Note: the PDK is modified. The flow below ran on ASAP7 with modified .lib files, in which the cells' delays, pin capacitances and power were randomly rescaled. The results are therefore not those of the original ASAP7. The other PDK files (.lef, .gds, wire RC) are unchanged.

$ cat src/rtl/mem_arbiter.sv
// mem_arbiter: round-robin arbiter sharing one memory port between two req/gnt requesters.
// Define MEM_ARB_PERF_EN to add per-requester saturating stall counters.
module mem_arbiter #(
  parameter int WIDTH      = 32,
  parameter int DEPTH      = 256,
  parameter int ADDR_WIDTH = $clog2(DEPTH)
) (
  input  logic                  clk_i,
  input  logic                  rst_ni,
  input  logic                  m0_req_i,
  input  logic                  m0_we_i,
  input  logic [ADDR_WIDTH-1:0] m0_addr_i,
  input  logic [WIDTH-1:0]      m0_wdata_i,
  input  logic [WIDTH/8-1:0]    m0_be_i,
  output logic                  m0_gnt_o,
  output logic                  m0_rvalid_o,
  output logic [WIDTH-1:0]      m0_rdata_o,
  input  logic                  m1_req_i,
  input  logic                  m1_we_i,
  input  logic [ADDR_WIDTH-1:0] m1_addr_i,
  input  logic [WIDTH-1:0]      m1_wdata_i,
  input  logic [WIDTH/8-1:0]    m1_be_i,
  output logic                  m1_gnt_o,
  output logic                  m1_rvalid_o,
  output logic [WIDTH-1:0]      m1_rdata_o,
`ifdef MEM_ARB_PERF_EN
  output logic [31:0]           m0_stall_cnt_o,
  output logic [31:0]           m1_stall_cnt_o,
`endif
  output logic                  mem_en_o,
  output logic                  mem_we_o,
  output logic [ADDR_WIDTH-1:0] mem_addr_o,
  output logic [WIDTH-1:0]      mem_wdata_o,
  output logic [WIDTH/8-1:0]    mem_be_o,
  input  logic [WIDTH-1:0]      mem_rdata_i
);
  logic last_q, last_d;
  logic rsp_valid_q, rsp_valid_d;
  logic rsp_id_q, rsp_id_d;
  logic rsp_we_q, rsp_we_d;
  // last_q names the previous winner; the other requester wins a conflict
  always_comb begin
    m0_gnt_o    = rst_ni & m0_req_i & (~m1_req_i | last_q);
    m1_gnt_o    = rst_ni & m1_req_i & (~m0_req_i | ~last_q);
    mem_en_o    = m0_gnt_o | m1_gnt_o;
    mem_we_o    = m0_gnt_o ? m0_we_i    : m1_gnt_o ? m1_we_i    : 1'b0;
    mem_addr_o  = m0_gnt_o ? m0_addr_i  : m1_gnt_o ? m1_addr_i  : '0;
    mem_wdata_o = m0_gnt_o ? m0_wdata_i : m1_gnt_o ? m1_wdata_i : '0;
    mem_be_o    = m0_gnt_o ? m0_be_i    : m1_gnt_o ? m1_be_i    : '0;
    last_d      = m0_gnt_o ? 1'b0 : m1_gnt_o ? 1'b1 : last_q;
    rsp_valid_d = mem_en_o;
    rsp_id_d    = m1_gnt_o;
    rsp_we_d    = mem_we_o;
    m0_rvalid_o = rsp_valid_q & ~rsp_id_q;
    m1_rvalid_o = rsp_valid_q & rsp_id_q;
    m0_rdata_o  = (m0_rvalid_o & ~rsp_we_q) ? mem_rdata_i : '0;
    m1_rdata_o  = (m1_rvalid_o & ~rsp_we_q) ? mem_rdata_i : '0;
  end
  always_ff @(posedge clk_i or negedge rst_ni) begin
    if (!rst_ni) begin
      last_q      <= 1'b1;
      rsp_valid_q <= 1'b0;
      rsp_id_q    <= 1'b0;
      rsp_we_q    <= 1'b0;
    end else begin
      last_q      <= last_d;
      rsp_valid_q <= rsp_valid_d;
      rsp_id_q    <= rsp_id_d;
      rsp_we_q    <= rsp_we_d;
    end
  end
`ifdef MEM_ARB_PERF_EN
  logic [31:0] stall0_q, stall0_d, stall1_q, stall1_d;
  always_comb begin
    stall0_d = (m0_req_i & ~m0_gnt_o & (stall0_q != '1)) ? stall0_q + 32'd1 : stall0_q;
    stall1_d = (m1_req_i & ~m1_gnt_o & (stall1_q != '1)) ? stall1_q + 32'd1 : stall1_q;
  end
  always_ff @(posedge clk_i or negedge rst_ni) begin
    if (!rst_ni) begin
      stall0_q <= '0;
      stall1_q <= '0;
    end else begin
      stall0_q <= stall0_d;
      stall1_q <= stall1_d;
    end
  end
  assign m0_stall_cnt_o = stall0_q;
  assign m1_stall_cnt_o = stall1_q;
`endif
endmodule

$ cat config.mk
export PLATFORM = asap7
export DESIGN_NAME = mem_arbiter
export DESIGN_NICKNAME = d
export VERILOG_FILES = /design/src/rtl/mem_arbiter.sv
export SDC_FILE = /design/constraint.sdc
export NUM_CORES = 1
export LEC_CHECK = 0
export ABC_AREA = 1
export BC_NLDM_LIB_FILES = /design/modified/asap7sc7p5t_AO_RVT_FF_nldm_211120.lib /design/modified/asap7sc7p5t_INVBUF_RVT_FF_nldm_220122.lib /design/modified/asap7sc7p5t_OA_RVT_FF_nldm_211120.lib /design/modified/asap7sc7p5t_SIMPLE_RVT_FF_nldm_211120.lib /design/modified/asap7sc7p5t_SEQ_RVT_FF_nldm_220123.lib
export BUFFER_PORTS_ARGS = -buffer_cell BUFx2_ASAP7_75t_R
export CORE_ASPECT_RATIO = 1.5
export CORE_MARGIN = 1.5
export CORE_UTILIZATION = 38
export CORNER = BC
export CTS_CLUSTER_SIZE = 14
export DETAILED_ROUTE_END_ITERATION = 12
export PLACE_DENSITY = 0.79
export SKIP_LAST_GASP = 1
export SLEW_MARGIN = 20
export SYNTH_ARGS = -nofsm -noshare
export SYNTH_HDL_FRONTEND = slang
export SYNTH_SLANG_ARGS = --single-unit
$ cat constraint.sdc
# times in ps, capacitances in fF
create_clock -name clk_i -period 195 [get_ports clk_i]
set_input_delay 0 -clock clk_i [delete_from_list [all_inputs] [get_ports clk_i]]
set_output_delay 0 -clock clk_i [all_outputs]
set_load 10 [all_outputs]
$ cat asap7_excerpts/config.mk
# Excerpt of asap7/config.mk
# A value set with ?= is a default, which the design's own settings replace.
export DONT_USE_CELLS          = *x1p*_ASAP7* *xp*_ASAP7*
export DONT_USE_CELLS          += SDF* ICG*
export IO_PLACER_H             ?= M4
export IO_PLACER_V             ?= M5
export MIN_ROUTING_LAYER       ?= M2
export MIN_CLK_ROUTING_LAYER   ?= M4
export MAX_ROUTING_LAYER       ?= M7
$ cat asap7_excerpts/tech.lef
# Excerpt of asap7/lef/asap7_tech_1x_201209.lef
LAYER M2
  TYPE ROUTING ;
  DIRECTION HORIZONTAL ;
  WIDTH 0.018 ;
  PITCH 0.045 0.036 ;
END M2
LAYER M3
  TYPE ROUTING ;
  DIRECTION VERTICAL ;
  PITCH 0.036 ;
  WIDTH 0.018 ;
END M3
LAYER M4
  TYPE ROUTING ;
  DIRECTION HORIZONTAL ;
  PITCH 0.048 ;
  WIDTH 0.024 ;
END M4
LAYER M5
  TYPE ROUTING ;
  DIRECTION VERTICAL ;
  PITCH 0.048 ;
  WIDTH 0.024 ;
END M5
LAYER M6
  TYPE ROUTING ;
  DIRECTION HORIZONTAL ;
  PITCH 0.064 ;
  WIDTH 0.032 ;
END M6
LAYER M7
  TYPE ROUTING ;
  DIRECTION VERTICAL ;
  PITCH 0.064 ;
  WIDTH 0.032 ;
  TYPE ROUTING ;
  DIRECTION VERTICAL ;
END M7
# Excerpt of asap7/lef/asap7sc7p5t_28_R_1x_220121a.lef
SITE asap7sc7p5t
  CLASS CORE ;
  SIZE 0.054 BY 0.270 ;
END asap7sc7p5t
$ cat asap7_excerpts/setRC.tcl
# Excerpt of asap7/setRC.tcl
# Resistance in kohm and capacitance in fF, per um of wire. Final timing uses extracted values instead.
set_layer_rc -layer M2 -resistance 4.62311E-02 -capacitance 1.84542E-01
set_layer_rc -layer M3 -resistance 3.63251E-02 -capacitance 1.53955E-01
set_layer_rc -layer M4 -resistance 2.03083E-02 -capacitance 1.89434E-01
set_layer_rc -layer M5 -resistance 1.93005E-02 -capacitance 1.71593E-01
set_layer_rc -layer M6 -resistance 1.18619E-02 -capacitance 1.76146E-01
set_layer_rc -layer M7 -resistance 1.25311E-02 -capacitance 1.47030E-01
set_wire_rc -signal -resistance 3.23151E-02 -capacitance 1.73323E-01
set_wire_rc -clock -resistance 5.13971E-02 -capacitance 1.44549E-01
$ cat asap7_excerpts/modified/cells.lib
/* modified .lib (not the original values) */
/* Excerpt of the modified library that the flow read. Cells: for some kinds of gate, the type with
   the most instances after synthesis of run 1. Some cells of the worst setup path after layout of
   run 1 are included. Delay tables are given for some arcs of that path, cut to the rows and
   columns near its slews and loads. Further tables are examples, with their first few index points
   only. All files have the units and conditions of the first. Everything else is left out. */
/* /design/modified/asap7sc7p5t_AO_RVT_FF_nldm_211120.lib (modified) */
library (asap7sc7p5t_AO_RVT_FF_nldm_211120) {
  delay_model : table_lookup;
  capacitive_load_unit (1,ff);
  leakage_power_unit : "1pW";
  time_unit : "1ps";
  voltage_unit : "1V";
  nom_voltage : 0.77;
  lu_table_template (delay_template_7x7_x1) {
    variable_1 : input_net_transition;
    variable_2 : total_output_net_capacitance;
  }
  power_lut_template (power_template_7x7_x1) {
    variable_1 : input_transition_time;
    variable_2 : total_output_net_capacitance;
  }
  cell (AO21x1_ASAP7_75t_R) {
    area : 0.08748;
    pin (Y) {
      direction : output;
      function : "(A1 * A2) + (B)";
      max_capacitance : 46.08;
      timing () {
        related_pin : "A1";
        timing_sense : positive_unate;
        timing_type : combinational;
        cell_fall (delay_template_7x7_x1) {
          index_1 ("80, 160");
          index_2 ("1.44, 2.88");
          values ( \
            "23.4458, 26.3272", \
            "30.2295, 33.3139" \
          );
        }
      }
    }
    pin (A1) {
      direction : input;
      capacitance : 0.78741;
    }
    pin (A2) {
      direction : input;
      capacitance : 0.8054;
    }
    pin (B) {
      direction : input;
      capacitance : 0.805768;
    }
  }
  cell (AOI21x1_ASAP7_75t_R) {
    area : 0.11664;
    leakage_power () {
      value : 134.924;
    }
    pin (Y) {
      direction : output;
      function : "(!A1 * !B) + (!A2 * !B)";
      max_capacitance : 23.04;
      timing () {
        related_pin : "A2";
        timing_sense : negative_unate;
        timing_type : combinational;
        cell_rise (delay_template_7x7_x1) {
          index_1 ("5, 10");
          index_2 ("0.36, 0.72, 1.44");
          values ( \
            "4.96428, 5.68196, 7.07845", \
            "5.82416, 6.5816, 7.9971" \
          );
        }
      }
      internal_power () {
        related_pin : "B";
        when : "(!A1 * !A2)";
        rise_power (power_template_7x7_x1) {
          index_1 ("5, 10, 20");
          index_2 ("0.36, 0.72");
          values ( \
            "0.396256, 0.40209", \
            "0.389587, 0.392824", \
            "0.394766, 0.395924" \
          );
        }
      }
    }
    pin (A1) {
      direction : input;
      capacitance : 1.57453;
    }
    pin (A2) {
      direction : input;
      capacitance : 1.38401;
    }
    pin (B) {
      direction : input;
      capacitance : 1.57686;
    }
  }
}
/* /design/modified/asap7sc7p5t_INVBUF_RVT_FF_nldm_220122.lib (modified) */
library (asap7sc7p5t_INVBUF_RVT_FF_nldm_211120) {
  lu_table_template (delay_template_7x7_x1) {
    variable_1 : input_net_transition;
    variable_2 : total_output_net_capacitance;
  }
  cell (BUFx2_ASAP7_75t_R) {
    area : 0.0729;
    leakage_power () {
      value : 227.014;
    }
    pin (Y) {
      direction : output;
      function : "A";
      max_capacitance : 92.16;
      timing () {
        related_pin : "A";
        timing_sense : positive_unate;
        timing_type : combinational;
        cell_rise (delay_template_7x7_x1) {
          index_1 ("5, 10");
          index_2 ("2.88, 5.76, 11.52");
          values ( \
            "11.2079, 14.2427, 19.9851", \
            "12.3446, 15.3813, 21.1226" \
          );
        }
        cell_fall (delay_template_7x7_x1) {
          index_1 ("5, 10");
          index_2 ("1.44, 2.88, 5.76");
          values ( \
            "9.91237, 11.5481, 14.3715", \
            "11.1244, 12.7614, 15.5632" \
          );
        }
      }
    }
    pin (A) {
      direction : input;
      capacitance : 0.542419;
    }
  }
  cell (BUFx6f_ASAP7_75t_R) {
    area : 0.1458;
    pin (Y) {
      direction : output;
      function : "A";
      max_capacitance : 184.32;
      timing () {
        related_pin : "A";
        timing_sense : positive_unate;
        timing_type : combinational;
        cell_fall (delay_template_7x7_x1) {
          index_1 ("40, 80");
          index_2 ("46.08, 92.16");
          values ( \
            "29.3638, 42.8526", \
            "34.3697, 47.8939" \
          );
        }
      }
    }
    pin (A) {
      direction : input;
      capacitance : 1.25317;
    }
  }
  cell (INVx1_ASAP7_75t_R) {
    area : 0.04374;
    leakage_power () {
      value : 89.6945;
    }
    pin (Y) {
      direction : output;
      function : "!A";
      max_capacitance : 46.08;
      timing () {
        related_pin : "A";
        timing_sense : negative_unate;
        timing_type : combinational;
        cell_rise (delay_template_7x7_x1) {
          index_1 ("5, 10");
          index_2 ("0.72, 1.44, 2.88");
          values ( \
            "4.99362, 6.89237, 10.6104", \
            "6.41468, 8.50924, 12.2106" \
          );
        }
      }
    }
    pin (A) {
      direction : input;
      capacitance : 0.799948;
    }
  }
}
/* /design/modified/asap7sc7p5t_OA_RVT_FF_nldm_211120.lib (modified) */
library (asap7sc7p5t_OA_RVT_FF_nldm_211120) {
  lu_table_template (delay_template_7x7_x1) {
    variable_1 : input_net_transition;
    variable_2 : total_output_net_capacitance;
  }
  cell (OAI21x1_ASAP7_75t_R) {
    area : 0.11664;
    leakage_power () {
      value : 223.442;
    }
    pin (Y) {
      direction : output;
      function : "(!A1 * !A2) + (!B)";
      max_capacitance : 46.08;
      timing () {
        related_pin : "A1";
        timing_sense : negative_unate;
        timing_type : combinational;
        cell_rise (delay_template_7x7_x1) {
          index_1 ("5, 10, 20");
          index_2 ("0.72, 1.44, 2.88");
          values ( \
            "8.31027, 10.3986, 14.4392", \
            "9.95118, 12.0068, 16.0597", \
            "12.6897, 15.2322, 19.5737" \
          );
        }
      }
    }
    pin (A1) {
      direction : input;
      capacitance : 1.37552;
    }
    pin (A2) {
      direction : input;
      capacitance : 1.1976;
    }
    pin (B) {
      direction : input;
      capacitance : 1.53057;
    }
  }
}
/* /design/modified/asap7sc7p5t_SIMPLE_RVT_FF_nldm_211120.lib (modified) */
library (asap7sc7p5t_SIMPLE_RVT_FF_nldm_250407) {
  lu_table_template (delay_template_7x7) {
    variable_1 : input_net_transition;
    variable_2 : total_output_net_capacitance;
  }
  power_lut_template (power_template_7x7) {
    variable_1 : input_transition_time;
    variable_2 : total_output_net_capacitance;
  }
  cell (AND2x2_ASAP7_75t_R) {
    area : 0.08748;
    cell_leakage_power : 147.137;
    leakage_power () {
      value : 147.137;
    }
    pin (Y) {
      direction : output;
      function : "(A * B)";
      max_capacitance : 92.16;
      internal_power () {
        related_pin : "B";
        rise_power (power_template_7x7) {
          index_1 ("5, 10, 20");
          index_2 ("1.44, 2.88, 5.76");
          values ( \
            "1.04523, 1.08013, 1.11373", \
            "1.02942, 1.05993, 1.09693", \
            "1.00953, 1.0284, 1.06803" \
          );
        }
      }
    }
    pin (A) {
      direction : input;
      capacitance : 0.571182;
    }
    pin (B) {
      direction : input;
      capacitance : 0.582781;
    }
  }
  cell (AND2x6_ASAP7_75t_R) {
    area : 0.17496;
    pin (Y) {
      direction : output;
      function : "(A * B)";
      max_capacitance : 368.64;
      timing () {
        related_pin : "A";
        timing_sense : positive_unate;
        timing_type : combinational;
        cell_fall (delay_template_7x7) {
          index_1 ("5, 10");
          index_2 ("23.04, 46.08, 92.16");
          values ( \
            "18.789, 25.5187, 38.567", \
            "20.034, 26.7654, 39.813" \
          );
        }
      }
    }
    pin (A) {
      direction : input;
      capacitance : 1.13931;
    }
    pin (B) {
      direction : input;
      capacitance : 1.09776;
    }
  }
  cell (NAND3x1_ASAP7_75t_R) {
    area : 0.16038;
    cell_leakage_power : 198.677;
    leakage_power () {
      value : 198.677;
    }
    pin (Y) {
      direction : output;
      function : "(!A) + (!B) + (!C)";
      max_capacitance : 46.08;
      timing () {
        related_pin : "A";
        timing_sense : negative_unate;
        timing_type : combinational;
        cell_rise (delay_template_7x7) {
          index_1 ("5, 10");
          index_2 ("0.72, 1.44");
          values ( \
            "5.13332, 6.68645", \
            "6.28487, 7.8007" \
          );
        }
      }
      internal_power () {
        related_pin : "C";
        rise_power (power_template_7x7) {
          index_1 ("5, 10");
          index_2 ("0.72, 1.44");
          values ( \
            "1.54363, 1.54661", \
            "1.51911, 1.52188" \
          );
        }
      }
    }
    pin (A) {
      direction : input;
      capacitance : 1.83268;
    }
    pin (B) {
      direction : input;
      capacitance : 1.78273;
    }
    pin (C) {
      direction : input;
      capacitance : 1.7201;
    }
  }
  cell (NOR2x2_ASAP7_75t_R) {
    area : 0.1458;
    cell_leakage_power : 177.074;
    leakage_power () {
      value : 177.074;
    }
    pin (Y) {
      direction : output;
      function : "(!A * !B)";
      max_capacitance : 92.16;
      timing () {
        related_pin : "A";
        timing_sense : negative_unate;
        timing_type : combinational;
        cell_rise (delay_template_7x7) {
          index_1 ("5, 10");
          index_2 ("1.44, 2.88");
          values ( \
            "7.17119, 9.1958", \
            "8.43308, 10.5281" \
          );
        }
      }
    }
    pin (A) {
      direction : input;
      capacitance : 2.80405;
    }
    pin (B) {
      direction : input;
      capacitance : 2.96135;
    }
  }
  cell (TIEHIx1_ASAP7_75t_R) {
    area : 0.04374;
    cell_leakage_power : 1.25403;
    leakage_power () {
      value : 1.25403;
    }
    pin (H) {
      direction : output;
      function : "1";
    }
  }
}
/* /design/modified/asap7sc7p5t_SEQ_RVT_FF_nldm_220123.lib (modified) */
library (asap7sc7p5t_SEQ_RVT_FF_nldm_220123) {
  lu_table_template (delay_template_7x7) {
    variable_1 : input_net_transition;
    variable_2 : total_output_net_capacitance;
  }
  cell (DFFASRHQNx1_ASAP7_75t_R) {
    area : 0.37908;
    leakage_power () {
      value : 505.278;
    }
    pin (QN) {
      direction : output;
      function : "IQN";
      max_capacitance : 46.08;
      timing () {
        related_pin : "CLK";
        timing_sense : non_unate;
        timing_type : rising_edge;
        cell_rise (delay_template_7x7) {
          index_1 ("5, 10, 20");
          index_2 ("0.72, 1.44");
          values ( \
            "32.5106, 35.6187", \
            "33.8439, 36.9609", \
            "36.2268, 39.3441" \
          );
        }
      }
    }
    pin (CLK) {
      direction : input;
      capacitance : 0.623908;
    }
    pin (D) {
      direction : input;
      capacitance : 0.773052;
    }
    pin (RESETN) {
      direction : input;
      capacitance : 0.995607;
    }
    pin (SETN) {
      direction : input;
      capacitance : 1.44393;
    }
    ff (IQN,IQNN) {
      clear : "!SETN";
      clocked_on : "CLK";
      next_state : "!D";
      preset : "!RESETN";
    }
  }
}
Results with the modified .lib:
Yosys cells after proc, flatten, opt, wreduce, memory -nomap -nowiden
Index checks and enable logic that the tools add are counted.
Widths: inputs -> output; s select.

storage, ports and cells
  bits in registers = 4
  output and inout bits = 114
  logic and storage cells = 33

operators by class
  multiplexer cells = 12
  bitwise gates (word level) = 16
  reductions and logical operators = 1

operators with widths
  kind               number
  $mux 32            4
  $mux 8             2
  $and 1x1->1        8
  $mux 4             2
  $not 1->1          5
  $mux 1             4
  $or 1x1->1         3
  $reduce_bool 2->1  1

Longest topological paths before layout
Gate-level depths: netlist of run 1.

  depth after elaboration = 5
  depth in mapped cells = 5
  depth with buffers taken out = 4

Worst setup path before layout of run 1
Ideal clock, no wire load.

  path type = reg-to-reg
  start point = reg last_q
  end point = reg rsp_id_q
  data arrival time = 119.2 ps
  required time = 177.4 ps
  setup slack = 58.2 ps
  cell stages (with the launch flop) = 5
  cell sequence = DFFASRHQNx1 > INVx1 > NAND2x1 > NAND2x1 > INVx1

between the ends
  longest elaborated chain between the ends = 3

ends and longest elaborated chain
  element                 line  text
  from (decl)             37    logic last_q, last_d;
  from (signal assigned)  66    last_q <= last_d;
  $not 1->1               44    m1_gnt_o = rst_ni & m1_req_i & (~m0_req_i | ~last_q);
  $or 1x1->1              44
  $and 1x1->1             44
  via m1_gnt_o            23    output logic m1_gnt_o,
  to (signal assigned)    68    rsp_id_q <= rsp_id_d;
  to (decl)               39    logic rsp_id_q, rsp_id_d;

The timed path passes the listed nets, and every way through them passes these cells.
A chain may end at the register's enable or synchronous reset.

Worst setup path after layout of run 1
  start point = in rst_ni
  end point = out mem_wdata_o[16]

between the ends
  longest elaborated chain between the ends = 4
  elaborated cells between the ends (all ways) = 6
  those cells by class = mux: 2; bitwise: 4

ends and longest elaborated chain
  element                   line  text
  from (decl)               9     input logic rst_ni,
  $and 1x1->1 (2 in a row)  44
  $mux 32                   48    mem_wdata_o = m0_gnt_o ? m0_wdata_i : m1_gnt_o ? m1_wdata_i : '0;
  $mux 32 (*)               48
  to (decl)                 33    output logic [WIDTH-1:0] mem_wdata_o,

Every way passes the cells marked *; elsewhere a longest branch is shown, timed or not.

The excerpt's cells in the synthesized netlist of run 1
cells by type
  cell type        number  area (um^2)
  NAND3x1          45      7.217
  INVx1            45      1.968
  AOI21x1          41      4.782
  AO21x1           41      3.587
  AND2x2           34      2.974
  BUFx2            15      1.094
  DFFASRHQNx1      4       1.516
  AND2x6           2       0.350
  BUFx6f           1       0.146
  NOR2x2           1       0.146
  OAI21x1          1       0.117
  TIEHIx1          1       0.044
  other types (7)  61      6.678
  all cells        292     30.618

Slew, load and delay along the final worst setup path of run 1
Extracted parasitics: loads include the wires, and delays are computed at the effective capacitance, not at the whole load.

start of the path
  path type = input-to-output
  arrival at the input port = 0.0 ps

arcs
  cell type  arc    edges       wire delay to the input (ps)  input transition (ps)  fanout  output load (fF)  arc delay (ps)  output arrival (ps)
  BUFx2      A->Y   fall->fall  0.0                           0.1                    1       0.82              8.0             8.0
  BUFx2      A->Y   fall->fall  0.1                           4.0                    1       0.74              8.9             17.0
  BUFx2      A->Y   fall->fall  0.1                           3.9                    1       0.69              8.8             25.8
  BUFx2      A->Y   fall->fall  0.1                           3.8                    3       3.28              11.5            37.4
  AND2x6     A->Y   fall->fall  0.4                           8.9                    35      49.40             19.9            57.7
  BUFx6f     A->Y   fall->fall  13.2                          54.0                   50      70.74             24.9            95.7
  AO21x1     A1->Y  fall->fall  31.3                          105.3                  1       1.52              25.7            152.8
  AOI21x1    A2->Y  fall->rise  0.1                           9.7                    1       0.58              6.2             159.1
  BUFx2      A->Y   rise->rise  0.0                           9.3                    1       10.77             19.0            178.1

end of the path
  data arrival time = 180.3 ps
  required time = 195.0 ps
  setup slack = 14.7 ps

Results with the modified .lib:
==> results.yml, run 1 <==
timing:
  setup_tns_ps: 0
  finClkSkew_ps: 0.293
  relSlewSlack: 0.655
  timing.fmax_mhz: 5550
  hold_violations: 0
  period_share: 0.924
  tightestPinTransition_ps: 111
  rsz0062_at_grt: "false"
  worst_slack_ps: 14.7
  fin_crit_ps: 180
  final_max_slew_viol_count: 0
  setup_viol: 0
placement:
  gp_congestion: 0.570
  io_buffer_count: 239
  hpwl_microns: 1020
  place_area_sq_um: 47.7
  place_ws_ps: 49.4
die:
  rows: 40
  core_region_area_sq_um: 78.7
  initial_utilization: 0.389
  die_area_sq_um: 145
  io_pins: 240
  die_x_microns: 10.3
  die_y_microns: 14.0
clock_tree:
  path_clk_slew_ps: 6
  root_buffer: "BUFx4"
  clockBufferDepth: 2
  postCtsSetupBuffers: 0
  clkLatencyLatePin_ps: 24
  cts_made_buffers: 3
  cts_tree: "done"
  h-tree-depth: 1
  clkSinkCount: 4
  ctsResizeCount: 0
cells_and_area:
  finish.utilization: 0.618
  multi_input_area_sq_um: 23.2
  design_area_sq_um: 48.6
  nNetsFinal: 651
  antenna_cells: 0
  fill_cells: 464
  seq_area_sq_um: 1.52
  syn_to_final_growth_pct: 58.9
  layout-drive-gt1-share: 0.570
critical_path:
  cp.buffers_inverters: 6
  arrival_ps: 180
  slowest_stage: "AO21x1"
  worstReg2RegEnd: "rsp_we_q"
  reg2regPathDepth: 5
  required_ps: 195
  crit_path_cell_trace: "BUFx2 -> BUFx2 -> BUFx2 -> BUFx2 -> AND2x6 -> BUFx6f -> AO21x1 -> AOI21x1 -> BUFx2"
  critPathMaxFanout: 50
  crit_type: "primary input to output port"
  cpPeakStageDelay_ps: 26
  cpLargestDelayFamily: "buffers and inverters"
  critPathLaunch: "rst_ni"
  end_kind: "output port"
  r2r_start: "last_q"
  start_kind: "primary input"
  cpMostUsedCell: "BUFx2"
  rrSetupSlack_ps: 71
pwr:
  leakage_nw: 63.7
  power_frac_seq: 0.061
  clockPowerShare: 0.084
  peakVddDrop_v: 0.00543
  power.density_nw_per_um2: 14500
  p_comb_frac: 0.855
  switchingPower_mw: 0.397
  internal-power_mw: 0.309
  fin_total_pwr_mw: 0.706
  switching_share: 0.562
logic_synthesis:
  synth_top_area_share: 0.236
  synthCells: 292
  ys_ff_latch: 4
  yosysTopAreaCell: "NAND3x1"
  yosys_warnings: 1
  syn_area_sq_um: 30.6
  synth.area.top_cells: "NAND3x1 (24%), AOI21x1 (16%), AO21x1 (12%)"
  synth_cell_type_count: 19
  synth_seq_area_share: 0.0495
  avgSynthCellArea_sq_um: 0.105
routing:
  drc_errors: 0
  route.m4.wl_microns: 156
  vias: 3488
  ant_nets: 0
  highest-signal-layer: "M5"
  wl_microns: 1150
  vias_per_cell: 5.78
  wl_m3_microns: 476
  drt-initial-drc-count: 57
  wl_per_cell_microns: 1.91
  dr.pass1.iters: 2
  wl_m2_microns: 351
global_routing:
  grt_pass1_wl_microns: 1720
  gr-usage-all-layers: 0.0910
  overflow: 0
  grt_pass1_vias: 3481
  grt_max_degree: 51
run:
  cap_violations: 0
worst_hold_path:
  min_from: "m0_req_i"
  holdPathEnd: "last_q"
  hold_depth: 4
  min_path_type: "primary input to flip-flop"
outcome:
  outcome: "finished, final reports clean"
-- cells in the mapped netlist, drive strengths merged --
| cell | number |
|---|---|
| AND2 | 36 |
| AND3 | 33 |
| AO21 | 41 |
| AOI21 | 41 |
| BUF | 32 |
| DFFASRHQN | 4 |
| INV | 45 |
| NAND2 | 11 |
| NAND3 | 45 |
| NOR2 | 2 |
| OAI21 | 1 |
| TIEHI | 1 |
-- state kept, by name (all words and copies together), names as in the netlist --
| signal | count |
|---|---|
| last_q | 1 |
| rsp_id_q | 1 |
| rsp_valid_q | 1 |
| rsp_we_q | 1 |
-- worst min-delay path: cells and delay by family --
kind / cells / cell delay, ps
buffers and inverters: 1 / 9
AO/OA/AOI/OAI: 1 / 6
AND/OR/NAND/NOR: 2 / 19
-- worst max path at each step --
stage,end,depth (start not counted)
after floorplan,rsp_id_q,4
after global placement,mem_en_o,6
after detailed placement,mem_en_o,6
after CTS,mem_en_o,9
after global routing,mem_en_o,9
final,mem_wdata_o[16],9
-- what timing repair did --
item                                    in CTS  in global routing
endpoints found under the setup margin       0                  0
hold buffers                                 8                  0
hold endpoints to repair                     5                  0
-- cell type report --
type | instances | area share
multi-input cells | 210 | 0.476
repair buffers | 257 | 0.394
well taps | 80 | 0.0480
inverters | 45 | 0.0405
flip-flops and latches | 4 | 0.0312
clock buffers | 3 | 0.00629
tie cells | 4 | 0.00360
-- logic make-up after synthesis --
| logic type | after synthesis | share of synthesized area |
|---|---|---|
| other | 1 | 0.00143 |
| flip-flops | 4 | 0.0495 |
| AND/OR/NAND/NOR | 127 | 0.478 |
| AO/OA/AOI/OAI | 83 | 0.277 |
| buffers and inverters | 77 | 0.194 |
-- per-stage QoR --
stage               hold WS (ps)  cells
floorplan                  -22.7    295
detailed placement        -0.145    592
global placement          -0.468    592
global route                4.87    603
CTS                         2.14    603
finish                      1.79    603
-- routing by layer --
| layer | vias to the layer above | track usage |
|---|---|---|
| M1 | 1417 | - |
| M2 | 1631 | 0.164 |
| M3 | 300 | 0.167 |
| M4 | 140 | 0.0522 |
| M5 | 0 | 0.0685 |
| M6 | 0 | 0 |
| M7 | - | 0 |
-- cells in the final DEF, fill, tap and decap left out, drive strengths merged --
cell and instances:
AND3 33, BUF 260, NOR2 2, INV 45, AO21 41, DFFASRHQN 4
NAND3 45, NAND2 11, TIEHI 4, OAI21 1, AND2 36, AOI21 41
-- power groups by stage --
| stage | Combinational (mW) | Sequential (mW) | Clock, mW |
|---|---|---|---|
| global placement | 0.598 | 0.0431 | 0 |
| global route | 0.620 | 0.0431 | 0.0606 |
| CTS | 0.606 | 0.0429 | 0.0594 |
| finish | 0.603 | 0.0428 | 0.0595 |
| floorplan | 0.472 | 0.0425 | 0 |
| detailed placement | 0.601 | 0.0432 | 0 |
Note: power is estimated with default switching activity, not from simulation.
==> run 2, diff against run 1 <==
Settings changed: CTS_CLUSTER_DIAMETER from default to 50, SETUP_SLACK_MARGIN from default to 40.0.
Results with the modified .lib:
==> run 2 against run 1 <==
  * Sequential power down 5.8%
  * Cell count rose by 1.3%
  * First-iteration DRC count up 32%
  * Critical endpoint unchanged
  * Non-clock buffer count is 8 higher
  * Global-route usage unchanged
==> results.yml, run 2 (synthesis results as in run 1) <==
routing:
  vias_per_cell: 5.80
  vias: 3543
  wl_microns: 1170
  drc_errors: 0
  ant_nets: 0
  wl_per_cell_microns: 1.91
  drt-initial-drc-count: 75
  dr.pass1.iters: 2
timing:
  hold_violations: 0
  finClkSkew_ps: 0.292
  whs_ps: 2.12
  tightestPinTransition_ps: 124
  final_max_slew_viol_count: 0
  timing.fmax_mhz: 5950
  relSlewSlack: 0.612
  rsz0062_at_grt: "true"
  setup_viol: 0
  setup_tns_ps: 0
  fin_crit_ps: 168
  period_share: 0.862
global_routing:
  gr-usage-all-layers: 0.0910
  grt_pass1_vias: 3473
  grt_max_degree: 51
  grt_pass1_wl_microns: 1720
  overflow: 0
critical_path:
  required_ps: 195
  end_kind: "output port"
  arrival_ps: 168
  start_kind: "primary input"
  critPathMaxFanout: 50
  crit_type: "primary input to output port"
placement:
  dp.cells: 592
  io_buffer_count: 239
  place_area_sq_um: 47.7
  hpwl_microns: 1020
  gp_congestion: 0.570
clock_tree:
  clkLatencyLatePin_ps: 24
  h-tree-depth: 1
  cts_tree: "done"
  path_clk_slew_ps: 6
  clkSinkCount: 4
  root_buffer: "BUFx4"
  clockBufferDepth: 2
  cts_made_buffers: 3
cells_and_area:
  design_area_sq_um: 50.3
  nNetsFinal: 659
  antenna_cells: 0
  final_common_cell: "BUFx2"
  stdcell_count: 611
  layout-drive-gt1-share: 0.588
  final_cell_mix: "BUFx2 (246), INVx1 (45), AO21x1 (41), AOI21x1 (41), NAND3x1 (40)"
  syn_to_final_growth_pct: 64.1
run:
  cap_violations: 0
pwr:
  power_frac_seq: 0.055
  peakVddDrop_v: 0.00559
  leakage_nw: 66.9
  power.density_nw_per_um2: 14500
  internal-power_mw: 0.325
  switchingPower_mw: 0.406
  clockPowerShare: 0.082
  switching_share: 0.555
  p_comb_frac: 0.863
die:
  io_pins: 240
  initial_utilization: 0.389
  core_region_area_sq_um: 78.7
  die_x_microns: 10.3
  die_y_microns: 14.0
  die_area_sq_um: 145
  rows: 40
outcome:
  outcome: "finished, final reports clean"
worst_hold_path:
  min_path_type: "primary input to flip-flop"
run 2: cell count changes in the layout (fill, tap and decap cells not counted), sizes merged:
cell  delta
BUF      +8
run 2: power groups by stage:
stage | logic (mW) | registers (mW) | clock network [mW]
2_1_floorplan | 0.472 | 0.0425 | 0
3_3_place_gp | 0.598 | 0.0431 | 0
3_5_place_dp | 0.601 | 0.0432 | 0
4_1_cts | 0.615 | 0.0400 | 0.0594
5_1_grt | 0.648 | 0.0406 | 0.0606
6_report | 0.631 | 0.0403 | 0.0596
run 2: through the flow:
step / utilization / total power, mW / worst slack [ps]
detailed placement: 0.606 / 0.644 / 49.4
floorplan: - / 0.514 / 58.2
finish: 0.638 / 0.731 / 26.9
CTS: 0.620 / 0.715 / 41.8
global placement: 0.606 / 0.641 / 47.7
global route: 0.638 / 0.749 / 35.1
run 2: path summary, 6_finish.rpt:
kind                                from               to  slack [ps]  depth (start not counted)
worst max-delay path              rst_ni  mem_wdata_o[16]          27                          7
worst min-delay path            m0_req_i           last_q           2                          4
worst max register to register    last_q         rsp_we_q          79                          6
worst min register to register    last_q           last_q          51                          3
max in group asynchronous         rst_ni           last_q         171                          5
min in group asynchronous         rst_ni         rsp_we_q           6                          5
run 2: metal layers:
layer / share of wire / wire length, microns / up-vias / track usage
M3: 0.42 / 495 / 290 / 0.168
M4: 0.13 / 155 / 140 / 0.0519
M2: 0.31 / 356 / 1685 / 0.164
M1: - / - / 1428 / -
M6: 0 / 0 / 0 / 0
M7: 0 / 0 / - / 0
M5: 0.14 / 160 / 0 / 0.0671
run 2: final cells by class:
| cell class | instances | area (sq um) |
|---|---|---|
| timing repair buffer | 265 | 20.0 |
| inverter | 45 | 1.97 |
| fill | 453 | 28.5 |
| multi-input combinational | 210 | 23.9 |
| clock buffer | 3 | 0.306 |
| tap | 80 | 2.33 |
| sequential | 4 | 1.52 |
| tie | 4 | 0.175 |
run 2: repair_timing:
| action | CTS | global route |
|---|---|---|
| gates resized for setup | 2 | 12 |
| pin swaps | 0 | 3 |
| hold endpoints to repair | 5 | 0 |
| endpoints found under the setup margin | 59 | 56 |
| hold buffers | 8 | 0 |
| setup buffers | 2 | 6 |
run 2: worst max-delay path: stages:
cell	delay, ps
BUFx2	8
BUFx2	12
AND2x6	20
BUFx6f	25
AO21x1	27
AOI21x1	6
BUFx2	19
==> run 3, diff against run 2 <==
Settings changed: CTS_BUF_LIST from default to BUFx4_ASAP7_75t_R BUFx8_ASAP7_75t_R BUFx16f_ASAP7_75t_R.
Clock period 195 ps to 220 ps, I/O delays scaled along.
Results with the modified .lib:
==> run 3 against run 2 <==
  * Sequential power down 4%
  * Worst setup slack gained 18 ps
  * Cell count decreased by 0.65%
  * Clock skew up 0.11 ps
  * First-iteration DRC count fell by 13%
  * Die area did not move
  * Total power fell by 13%
  * Clock power shrank 12%
  * Largest power group unchanged
==> results.yml, run 3 (synthesis results as in run 1) <==
cells_and_area:
  multi_input_area_sq_um: 23.3
  final_cell_mix: "BUFx2 (247), INVx1 (45), NAND3x1 (45)"
  stdcell_count: 607
  syn_to_final_growth_pct: 59.8
  layout-drive-gt1-share: 0.571
  final_common_cell: "BUFx2"
  fill_cells: 481
  antenna_cells: 0
  nNetsFinal: 655
  seq_area_sq_um: 1.52
pwr:
  leakage_nw: 64.5
  power.density_nw_per_um2: 13000
  peakVddDrop_v: 0.00417
clock_tree:
  cts_tree: "done"
  path_clk_slew_ps: 6
  ctsResizeCount: 0
  root_buffer: "BUFx4"
  postCtsSetupBuffers: 0
  clkLatencyLatePin_ps: 24
  h-tree-depth: 1
  cts_made_buffers: 3
  clkSinkCount: 4
  clockBufferDepth: 2
global_routing:
  grt_max_degree: 44
  gr-usage-all-layers: 0.0955
  grt_pass1_wl_microns: 1800
  grt_pass1_vias: 3454
  overflow: 0
placement:
  place_ws_ps: 68.0
  gp_congestion: 0.559
  io_buffer_count: 239
  dp.cells: 595
  hpwl_microns: 1060
worst_hold_path:
  holdPathEnd: "last_q"
  min_path_type: "primary input to flip-flop"
  min_from: "m0_req_i"
  hold_depth: 4
outcome:
  outcome: "finished, final reports clean"
critical_path:
  worstReg2RegEnd: "rsp_we_q"
  cpPeakStageDelay_ps: 39
  required_ps: 220
  slowest_stage: "NOR2x2"
  arrival_ps: 175
  cpMostUsedCell: "BUFx2"
  rrSetupSlack_ps: 85
  start_kind: "primary input"
  crit_path_cell_trace: "BUFx2 -> BUFx2 -> BUFx2 -> BUFx2 -> AND2x6 -> NOR2x2 -> BUFx3 -> INVx1 -> BUFx2"
  r2r_start: "last_q"
  critPathMaxFanout: 43
  crit_type: "primary input to output port"
  reg2regPathDepth: 5
  end_kind: "output port"
die:
  die_y_microns: 14.0
  die_area_sq_um: 145
  io_pins: 240
  die_x_microns: 10.3
  core_region_area_sq_um: 78.7
  rows: 40
  initial_utilization: 0.389
routing:
  vias: 3588
  wl_per_cell_microns: 1.99
  dr.pass1.iters: 3
  ant_nets: 0
  vias_per_cell: 5.91
  drt-initial-drc-count: 65
  drc_errors: 0
  wl_microns: 1210
timing:
  setup_tns_ps: 0
  finClkSkew_ps: 0.401
  tightestPinTransition_ps: 103
  fin_crit_ps: 175
  worst_slack_ps: 45.3
  rsz0062_at_grt: "false"
  relSlewSlack: 0.677
  timing.fmax_mhz: 5720
  hold_violations: 0
  final_max_slew_viol_count: 0
  period_share: 0.794
  setup_viol: 0
run:
  cap_violations: 0
-- run 3: cell types whose count changed in the layout (fill, tap and decap cells not counted), sizes merged --
| cell | before | now |
|---|---|---|
| NAND2 | 11 | 12 |
| BUF | 268 | 263 |
-- run 3: how the worst max path moves through the flow --
stage | start | to | slack, ps
after floorplan | last_q | rsp_id_q | 83
after global placement | rst_ni | mem_en_o | 69
after detailed placement | rst_ni | mem_en_o | 68
after CTS | last_q | mem_wdata_o[5] | 43
after global routing | rst_ni | mem_en_o | 42
final | rst_ni | mem_en_o | 45
-- run 3: timing repair --
item,CTS,global route
hold buffers,8,0
hold endpoints to repair,5,0
endpoints found under the setup margin,0,9
-- run 3: critical path, delay by kind of cell --
kind | cells | cell delay, ps
buffers and inverters | 7 | 97
and+or+nand+nor | 2 | 61
-- run 3: per-stage QoR --
step                      hold WS [ps]  cell area [sq um]  power, mW  utilization
after floorplan                  -22.7               30.7      0.456            -
after global placement          -0.262               48.0      0.574        0.609
after detailed placement         0.326               48.0      0.577        0.609
after CTS                         3.44               48.8      0.634        0.620
after global routing              5.61               48.9      0.651        0.621
final                             3.89               48.9      0.634        0.621
-- run 3: area by class of cell --
class | count | share of cell area
clock buffers | 3 | 0.00626
multi-input cells | 211 | 0.475
tie cells | 4 | 0.00358
repair buffers | 260 | 0.396
inverters | 45 | 0.0402
flip-flops and latches | 4 | 0.0310
well taps | 80 | 0.0477
-- run 3: power by group --
group / internal, mW / switching, mW / total, mW
registers: 0.0338 / 0.00482 / 0.0387
logic: 0.205 / 0.338 / 0.543
clock network: 0.0405 / 0.0117 / 0.0522
-- run 3: metal layers --
metal	vias to the layer above	wire (microns)	GRT usage
M2	1690	344	0.166
M4	153	169	0.0536
M6	0	0	0
M3	319	524	0.183
M5	0	171	0.0705
M7	-	0	0
M1	1426	-	-
